`src/rtl/pipe_controller.sv`:
```
// pipe_controller: step/stall sequencer for the fetch->execute->memory pipe with retire/stall statistics.
// Optional debug halt/single-step support is enabled by defining PIPE_CONTROLLER_DEBUG_EN.
module pipe_controller #(
  parameter int STALL_COUNT_WIDTH = 32
) (
  input  logic                         clk,
  input  logic                         rst,
  input  logic                         enable,
  input  logic                         fetchReady,
  input  logic                         executeBusy,
  input  logic                         memoryBusy,
  input  logic                         hazard,
  input  logic                         jumpTaken,
`ifdef PIPE_CONTROLLER_DEBUG_EN
  input  logic                         debugHalt,
  input  logic                         debugStep,
  output logic                         halted,
`endif
  output logic                         fetchRequest,
  output logic                         fetchStep,
  output logic                         fetchStall,
  output logic                         executeStep,
  output logic                         executeStall,
  output logic                         memoryStep,
  output logic                         memoryStall,
  output logic                         retired,
  output logic [STALL_COUNT_WIDTH-1:0] stallCycles
);
  typedef enum logic [1:0] {
    IDLE,
`ifdef PIPE_CONTROLLER_DEBUG_EN
    HALT,
`endif
    RUN
  } state_t;
  state_t state, state_n;
  logic v0, v1, v2, active, freeze, bubble, flush;
`ifdef PIPE_CONTROLLER_DEBUG_EN
  logic step_q;
  // a halted pipe evaluates exactly one normal cycle on each rising edge of debugStep
  assign active = state == RUN || (state == HALT && debugStep && !step_q);
  always_comb
    state_n = state == IDLE ? (enable ? RUN : IDLE) :
              state == RUN  ? (!enable ? IDLE : debugHalt ? HALT : RUN) :
                              (debugHalt ? HALT : enable ? RUN : IDLE);
`else
  assign active = state == RUN;
  always_comb state_n = enable ? RUN : IDLE;
`endif
  always_comb begin
    freeze       = active && v2 && memoryBusy;
    bubble       = active && !freeze && v1 && (hazard || executeBusy);
    flush        = active && !freeze && !bubble && v1 && jumpTaken;
    fetchRequest = active && !freeze && !bubble && !flush;
    memoryStep   = active && !freeze;
    executeStep  = fetchRequest || flush;
    fetchStep    = fetchRequest || flush;
    memoryStall  = !((fetchRequest && v1) || flush);
    executeStall = !(fetchRequest && v0);
    fetchStall   = !(fetchRequest && fetchReady);
  end
  always_ff @(posedge clk or negedge rst) begin
    if (!rst) begin
      state       <= IDLE;
      v0          <= 1'b0;
      v1          <= 1'b0;
      v2          <= 1'b0;
      retired     <= 1'b0;
      stallCycles <= '0;
`ifdef PIPE_CONTROLLER_DEBUG_EN
      halted      <= 1'b0;
      step_q      <= 1'b0;
`endif
    end else begin
      state <= state_n;
      if (fetchStep) v0 <= !fetchStall;
      if (executeStep) v1 <= !executeStall;
      if (memoryStep) v2 <= !memoryStall;
      retired <= memoryStep && v2;
      if ((freeze || bubble) && !(&stallCycles)) stallCycles <= stallCycles + STALL_COUNT_WIDTH'(1);
`ifdef PIPE_CONTROLLER_DEBUG_EN
      halted <= state_n == HALT;
      step_q <= debugStep;
`endif
    end
  end
endmodule

```
`config.mk`:
```
export PLATFORM = asap7
export DESIGN_NAME = pipe_controller
export DESIGN_NICKNAME = d
export VERILOG_FILES = /design/src/rtl/pipe_controller.sv
export SDC_FILE = /design/constraint.sdc
export NUM_CORES = 1
export LEC_CHECK = 0
export ABC_AREA = 1
export BUFFER_PORTS_ARGS = -buffer_cell BUFx2_ASAP7_75t_R
export CAP_MARGIN = 20
export CORE_ASPECT_RATIO = 1.5
export CORE_MARGIN = 1.2
export CORE_UTILIZATION = 47
export CORNER = BC
export CTS_CLUSTER_SIZE = 20
export DETAILED_ROUTE_END_ITERATION = 8
export GPL_TIMING_DRIVEN = 0
export PLACE_DENSITY = 0.69
export SLEW_MARGIN = 0
export SYNTH_ARGS = -nofsm -noshare
export SYNTH_HDL_FRONTEND = slang
export SYNTH_SLANG_ARGS = --single-unit
```
`constraint.sdc`:
```
# times in ps, capacitances in fF
create_clock -name clk -period 285 [get_ports clk]
set_clock_uncertainty 10 [all_clocks]
set_input_delay 14.25 -clock clk [delete_from_list [all_inputs] [get_ports clk]]
set_output_delay 14.25 -clock clk [all_outputs]
set_load 1 [all_outputs]
```
# After elaboration in Yosys (flattened, before gate mapping)
# Index checks and enable logic that the tools add are counted.
totals:
  register_bits: 37
  elab_cells: 35
op_classes:
  muxes: 1
  eq_ne: 1
  add_sub_neg: 1
  n_reduce_logical: 26
ops:
  columns: ["cell", "n"]
  rows:
  - ["adder 32 x 1 -> 32 bit, second input constant", 1]
  - ["AND reduction 32 bit", 1]
  - ["logical AND 1 bit", 14]
  - ["logical NOT 1 bit", 7]
  - ["logical OR 1 bit", 4]
  - ["equality test 1 bit, second input constant", 1]
  - ["two-way mux 1 bit", 1]

# Logic depth before layout (Yosys ltp)
# Gate-level depths: netlist (run 1).
depth:
  ltp_word: 16
  mapped_depth: 10

# Worst setup path after synthesis (run 1)
# OpenSTA, ideal clock, no wires.
synth_path:
  path_kind: "register to register"
  startpoint: "reg stallCycles[6]"
  endpoint: "reg stallCycles[19]"
  n_path_buf: 1
  stages_incl_launch_ff: 10
  arrival_ps: 192.4
  path_slack_ps: 67.8
  cell_sequence: "DFFASRHQNx1 > NOR2x2 > NAND2x2 > NOR2x2 > NAND2x2 > NOR2x2 > INVx3 > BUFx6f > AOI21x1 > NOR2x1"
synth_between:
  elab_chain_len: 3
  word_cells_on_any_way: 4
  cone_classes: "1 x add/sub; 3 x reduce/logical"
synth_lines:
  columns: ["element", "line_no", "text"]
  rows:
  - ["start, declared", "27", "output logic [STALL_COUNT_WIDTH-1:0] stallCycles"]
  - ["start signal, assigned", "80", "if ((freeze || bubble) && !(&stallCycles)) stallCycles <= stallCycles + STALL_COUNT_WIDTH'(1);"]
  - ["parallel branches: the longest is 3 deep, another holds adder 32 x 1 -> 32 bit", null, null]
# Several ways; the timed one is not identified.
# A chain may end at the register's enable or synchronous reset.

# Worst setup path in the final report (run 1)
layout_path:
  startpoint: "reg v2"
  endpoint: "out executeStall"
layout_between:
  elab_chain_len: 14
layout_lines:
  columns: ["element", "line_no", "text"]
  rows:
  - ["start, declared", "37", "logic v0, v1, v2, active, freeze, bubble, flush;"]
  - ["start signal, assigned", "78", "if (memoryStep) v2 <= !memoryStall;"]
  - ["logical AND 1 bit * (2 in a row)", "51", "freeze = active && v2 && memoryBusy;"]
  - ["logical NOT 1 bit *", "52, 53, 54", null]
  - ["logical AND 1 bit *", "52, 53, 54", null]
  - ["logical AND 1 bit (2 in a row)", "52", "bubble = active && !freeze && v1 && (hazard || executeBusy);"]
  - ["logical NOT 1 bit", "53, 54", null]
  - ["logical AND 1 bit *", "53, 54", null]
  - ["logical AND 1 bit (2 in a row)", "53", "flush = active && !freeze && !bubble && v1 && jumpTaken;"]
  - ["logical NOT 1 bit", "54", "fetchRequest = active && !freeze && !bubble && !flush;"]
  - ["logical AND 1 bit *", "54", null]
  - ["logical AND 1 bit *", "59", "executeStall = !(fetchRequest && v0);"]
  - ["logical NOT 1 bit *", "59", null]
  - ["end, declared", "23", "output logic executeStall,"]
# Every way passes the cells marked *; elsewhere a longest branch is shown, timed or not.

==> results of run 1 <==
==> cell families (layout without fill, tap and decap cells) <==
logic type | Yosys count | after routing
buffers and inverters | 61 | 127
and+or+nand+nor | 172 | 172
DFF | 37 | 37
AOI/OAI and AO/OA | 40 | 40
xor gates and xnor gates | 17 | 17
other | 1 | 37
==> worst reg2reg max path, stage delays in order (launching register included) <==
cell,delay (ps)
DFFASRHQNx1,50
INVx1,17
OAI21x1,13
AOI21x1,34
NAND2x1,43
INVx1,19
OAI21x1,16
XOR2x2,27
==> power by group through the flow <==
stage	registers [mW]	clock network, mW	logic, mW
finish	0.206	0.164	0.232
global route	0.208	0.171	0.245
CTS	0.206	0.165	0.233
detailed placement	0.210	0	0.228
global placement	0.210	0	0.227
floorplan	0.207	0	0.177
==> layout by cell type, fill, tap and decap left out, types with 5 or more instances in the layout <==
master / count
NAND2x2: 6
XOR2x2: 17
INVx1: 51
AOI21x1: 16
BUFx2: 60
NAND2x1: 69
NOR2x2: 7
NOR3x1: 10
NOR2x1: 61
DFFASRHQNx1: 37
TIEHIx1: 37
AND2x2: 12
BUFx4: 5
OAI21x1: 21
==> area by class of cell <==
| cell class | count | area, sq um |
|---|---|---|
| fill | 492 | 33.17 |
| tie | 37 | 1.618 |
| timing repair buffer | 58 | 4.228 |
| buffer | 8 | 0.7873 |
| tap | 82 | 2.391 |
| clock inverter | 1 | 0.08748 |
| clock buffer | 7 | 0.9769 |
| inverter | 53 | 2.362 |
| sequential | 37 | 14.03 |
| multi-input combinational | 229 | 24.04 |
==> sequential cells by signal, indices dropped and copies added, names as in the netlist <==
name / cells
retired: 1
stallCycles: 32
state: 1
v0: 1
v1: 1
v2: 1
==> layer usage <==
| layer | wire length (microns) | global-route usage (%) | up-vias |
|---|---|---|---|
| M7 | 0 | 0 | - |
| M6 | 0 | 0 | 0 |
| M5 | 26 | 2.259 | 0 |
| M4 | 43 | 2.054 | 30 |
| M3 | 441 | 16.64 | 96 |
| M2 | 297 | 15.01 | 1578 |
| M1 | - | - | 1144 |
==> per-stage QoR <==
stage | setup slack, ps | total power [mW] | instances | util [%] | hold slack [ps]
after global routing | 27.04 | 0.6234 | 512 | 60.37 | 5.061
after floorplan | 67.76 | 0.3840 | 364 | - | -12.65
final | 35.23 | 0.6011 | 512 | 60.37 | 3.185
after global placement | 48.19 | 0.4365 | 493 | 58.14 | 5.380
after CTS | 36.40 | 0.6042 | 512 | 60.37 | 2.526
after detailed placement | 46.33 | 0.4387 | 493 | 58.14 | 5.762
==> timing repair <==
item,CTS,global route
hold endpoints to repair,41,0
resized for setup,0,0
hold buffers,11,0
==> path summary, 6_finish.rpt <==
kind / startpoint / end / slack [ps] / cells past startpoint
setup / recovery: v2$_DFFE_PN0P_ / executeStall / 35 / 8
hold / removal: hazard / v0$_DFFE_PN0P_ / 3 / 5
setup reg to reg: v1$_DFFE_PN0P_ / stallCycles[6]$_DFFE_PN0P_ / 41 / 7
hold reg to reg: v0$_DFFE_PN0P_ / v0$_DFFE_PN0P_ / 29 / 1
max in group asynchronous: rst / stallCycles[5]$_DFFE_PN0P_ / 235 / 3
min in group asynchronous: rst / stallCycles[29]$_DFFE_PN0P_ / 4 / 3
==> metrics, run 1 <==
post-synth top area share roughly a third; drt first pass iters 3; crit path cell chain INVx1 > NAND2x1 > NAND2x1 > NOR2x1 > OA21x2 > BUFx2 > NAND2x1 > BUFx2; Finish-stage setup viols 0; Design Area, Final 50.52 sq um; Switching Fraction 39.51%; top-level I/O count 48; fin crit period between 200 and 250 ps; postcts setup bufs 0; overall global routing resource usage approximately 7.4%; port bufs 47; vias about 2,800; Gate power share between 30% and 40%; setup_tns 0 ps; Critical-path top delay cell DFFASRHQNx1; nets between 400 and 500; crit end category output pin; fmax 4004 MHz; slew margin rel. 61.89%; Leak 26.14 nW; DRT Wirelength a little over 800 microns; critical path's most frequent cell NAND2x1; sequential share of power 34.2%; Setup CP Type flip-flop to output pin; complex-gate fraction of the synthesized area about 11%; vias in the first global route about 2,800; synth top area cells DFFASRHQNx1 (34%), NAND2x1 (15%), NOR2x1 (13%), XOR2x2 (6.6%), OAI21x1 (5.9%); Mapped Area around 41 sq um; main combinational cell family by area after synthesis simple AND/OR/NAND/NOR gates; ys async rst share 100.0%; Row Count between 40 and 50; XOR/XNOR Fraction of Synth Area around 6.6%; Clock Power Share ~27%; worst-path fanout max 6; routed len/inst between 1.5 and 2 microns; Sink Count 37; Synth cell types 23; initial DRC count 21; first-pass GRT wire length between 1000 and 1500 microns; Clock Latency Late Sink around 42 ps; Internal roughly 360 uW; peak supply drop approximately 4 mV; hpwl dp roughly 660 microns; unrepaired setup endpoints after global routing no; # diodes 0; P_sw roughly 240 uW; DRC Markers 0; clock slew at reported path FFs ~18 ps; count leader, synth NAND2x1; Power per Cell Area 11,900 nW/um^2; CTS tree built; area share of fa/ha/maj cells after synthesis 0%; Ys Warns 1; sequential share of the synthesized area between 30% and 40%; CTS H-tree depth 2; Synth Area per Inst about 0.13 sq um; # Max-Cap Violations 0; WP buf/inv 3; top cells by instance count after synthesis NAND2x1 (69), NOR2x1 (61), INVx1 (51), DFFASRHQNx1 (37), OAI21x1 (21); Core ar. ~84 sq um; gp weighted congestion between 0.5 and 0.6; Syn-to-layout area delta 22.44%; Remaining Overflow, GRT 0; pin count of the biggest net entering global routing 38; min-delay worst type input port to flip-flop; Top FF cell, synth DFFASRHQNx1; Crit path max-delay family simple AND/OR/NAND/NOR gates; Initial Util around half; Die Area 139.4 sq um; via density per instance roughly 5.6; CP max stage delay ~53 ps; antenna viol nets, final 0; Simple-Gate Fraction of Synth Area 40.53%; root buf cell BUFx4; Worst-Margin Slew approximately 120 ps; CP arrival 226 ps; Placed Instance Area between 40 and 50 sq um; Num CTS Buffers 5; overall die width around 10 microns; leading area contributor after synthesis DFFASRHQNx1; Critical Path RT 261 ps; Post-Syn Instances 328; die height approximately 14 microns; CTS max path bufs 2; outcome complete, no violations; Final period util 87.64%; final hold vios 0; Critical Path Source Type flip-flop; Slew Limit Fails 0; share of cells above drive strength 1 around 28%; #FFs+latches synth 37
Note: power is estimated with default switching activity, not from simulation.
==> run 2, diff against run 1 <==
--- a/config.mk
+++ b/config.mk
@@ -15,7 +15,9 @@
 export CTS_CLUSTER_SIZE = 20
 export DETAILED_ROUTE_END_ITERATION = 8
 export GPL_TIMING_DRIVEN = 0
+export MAX_ROUTING_LAYER = M5
 export PLACE_DENSITY = 0.69
+export REMOVE_ABC_BUFFERS = 1
 export SLEW_MARGIN = 0
 export SYNTH_ARGS = -nofsm -noshare
 export SYNTH_HDL_FRONTEND = slang
==> metrics, run 2 (synthesis results as in run 1) <==
Multi-input gate area 24.16 sq um (was 24.04 sq um); post_cts resized 0 (unchanged); min-delay worst type input port to flip-flop (unchanged); # diodes 0 (unchanged); Gate power share 37.2% (was 38.5%); fin crit period 253.6 ps (was 249.8 ps); DRC Markers 0 (unchanged); antenna viol nets, final 0 (unchanged); DRT M2 WL 282 microns (was 297 microns); crit end category flip-flop (was output pin); most common cell after layout, fill and taps aside NAND2x1 (unchanged); Crit path max-delay family simple AND/OR/NAND/NOR gates (unchanged); Power per Cell Area 11,780 nW/um^2 (was 11,900 nW/um^2); Biggest register stallCycles (unchanged); slew margin rel. 65.46% (was 61.89%); fillers 506 (was 492); pre-CTS setup slack -5.220 ps (was 46.33 ps); Internal 358.1 uW (was 363.5 uW); Leak 25.14 nW (was 26.14 nW); Critical Path RT 305 ps (was 261 ps); CTS tree built (unchanged); top sig layer M5 (unchanged); Critical-path top delay cell DFFASRHQNx1 (unchanged); CP arrival 273 ps (was 226 ps); worst-path fanout max 15 (was 6); hpwl dp 644.4 microns (was 659.1 microns); Slew Limit Fails 0 (unchanged); nets 434 (was 437); # Max-Cap Violations 0 (unchanged); commonest non-fill, non-tap cells in the layout NAND2x1 (69), BUFx2 (63), NOR2x1 (61) (was NAND2x1 (69), NOR2x1 (61), BUFx2 (60)); Design Area, Final 50.13 sq um (was 50.52 sq um); Finish-stage setup viols 0 (unchanged); initial DRC count 27 (was 21); pin count of the biggest net entering global routing 34 (was 38); overall die width 10.05 microns (unchanged); Sink Count 37 (unchanged); gp weighted congestion 0.5827 (was 0.5520); final hold vios 0 (unchanged); Tot Pwr 590.6 uW (was 601.1 uW); outcome complete, no violations (unchanged); Final period util 89.00% (was 87.64%); vias 2,874 (was 2,848); overall global routing resource usage 9.902% (was 7.445%); Syn-to-layout area delta 21.49% (was 22.44%); DRT Wirelength 837 microns (was 809 microns); crit path cell chain NOR2x2 > NAND2x2 > NOR2x2 > NAND2x2 > NOR2x2 > INVx3 > NAND2x1 > XOR2x2 (was INVx1 > NAND2x1 > NAND2x1 > NOR2x1 > OA21x2 > BUFx2 > NAND2x1 > BUFx2); M3 WL post-DR 480 microns (was 441 microns); WP buf/inv 1 (was 3); setup_tns 0 ps (unchanged); unrepaired setup endpoints after global routing no (unchanged); fmax 3943 MHz (was 4004 MHz); Clock Power Share 27.3% (was 27.2%); drt first pass iters 4 (was 3); Die Area 139.4 sq um (unchanged); routed len/inst 1.644 microns (was 1.580 microns); max reg flops 32 (unchanged); sequential share of power 35.5% (was 34.2%); die height 13.88 microns (unchanged); Reg area 14.03 sq um (unchanged); peak supply drop 3.115 mV (was 3.980 mV); Row Count 41 (unchanged); register-to-register setup slack 31 ps (was 41 ps); via density per instance 5.646 (was 5.563); final setup margin 31.36 ps (was 35.23 ps); critical path's most frequent cell NOR2x2 (was NAND2x1); Core ar. 83.69 sq um (unchanged); CTS H-tree depth 2 (unchanged); CTS max path bufs 2 (unchanged); Switching Fraction 39.36% (was 39.51%); Worst-Margin Slew 110.5 ps (was 122.0 ps); clock slew at reported path FFs 17 ps (was 18 ps); port bufs 47 (unchanged); first-pass GRT wire length 1345 microns (was 1322 microns); share of cells above drive strength 1 27.40% (was 28.14%); Critical Path Source Type flip-flop (unchanged); top-level I/O count 48 (unchanged); hold_ws 3.573 ps (was 3.185 ps); Num CTS Buffers 5 (unchanged); Setup CP Type flip-flop to flip-flop (was flip-flop to output pin); CP max stage delay 60 ps (was 53 ps); Clock Latency Late Sink 42 ps (about the same); vias in the first global route 2,822 (was 2,792); P_sw 232.5 uW (was 237.5 uW); Placed Instance Area 47.87 sq um (was 48.65 sq um); Initial Util 49.30% (unchanged); Remaining Overflow, GRT 0 (unchanged); WL M4 41 microns (was 43 microns); root buf cell BUFx4 (unchanged)
[run 2: changes by cell type in the layout (fill, tap and decap cells not counted)]
| cell | previous run | this run |
|---|---|---|
| BUFx2 | 60 | 63 |
| BUFx3 | 4 | 0 |
| BUFx6f | 2 | 0 |
| INVx4 | 1 | 0 |
| OAI21x1 | 21 | 22 |
[run 2: final cells by class]
class | instances | share of cell area [%]
Inverter | 53 | 4.712
Multi-Input combinational cell | 230 | 48.20
Timing Repair Buffer | 62 | 9.017
Tap cell | 82 | 4.770
Sequential cell | 37 | 27.98
Clock buffer | 8 | 2.094
Tie cell | 37 | 3.229
[run 2: worst register-to-register path, stage delays in order (launching register included)]
cell,delay [ps]
DFFASRHQNx1,60
NOR2x2,22
NAND2x2,16
NOR2x2,20
NAND2x2,27
NOR2x2,22
INVx3,27
NAND2x1,13
XOR2x2,26
[run 2: through the flow]
| step | std cells | utilization, % |
|---|---|---|
| floorplan | 356 | - |
| global placement | 485 | 57.20 |
| detailed placement | 485 | 57.20 |
| CTS | 509 | 59.90 |
| global route | 509 | 59.90 |
| finish | 509 | 59.90 |
[run 2: layer usage]
layer / vias to the layer above / track usage [%]
M3: 115 / 17.77
M2: 1589 / 14.26
M6: 0 / -
M5: 0 / 2.523
M7: - / -
M4: 30 / 1.878
M1: 1140 / -
[run 2: worst paths after layout]
kind,end,depth (start not counted),start
min in group asynchronous,stallCycles[11]$_DFFE_PN0P_,5,rst
worst max-delay path,stallCycles[3]$_DFFE_PN0P_,8,stallCycles[6]$_DFFE_PN0P_
worst max register to register,stallCycles[3]$_DFFE_PN0P_,8,stallCycles[6]$_DFFE_PN0P_
max in group asynchronous,stallCycles[8]$_DFFE_PN0P_,5,rst
worst min-delay path,v0$_DFFE_PN0P_,5,executeBusy
worst min register to register,v0$_DFFE_PN0P_,1,v0$_DFFE_PN0P_
[run 2: repair_timing]
item                                    4_1_cts  5_1_grt
hold endpoints to repair                     42        0
setup buffers                                 0        0
endpoints found under the setup margin        2        0
hold buffers                                 15        0
[run 2: power groups by stage]
stage / Combinational [mW] / Sequential [mW] / Clock (mW)
2_1_floorplan: 0.163 / 0.210 / 0
3_3_place_gp: 0.212 / 0.213 / 0
3_5_place_dp: 0.213 / 0.214 / 0
4_1_cts: 0.222 / 0.210 / 0.163
5_1_grt: 0.232 / 0.211 / 0.168
6_report: 0.220 / 0.210 / 0.161
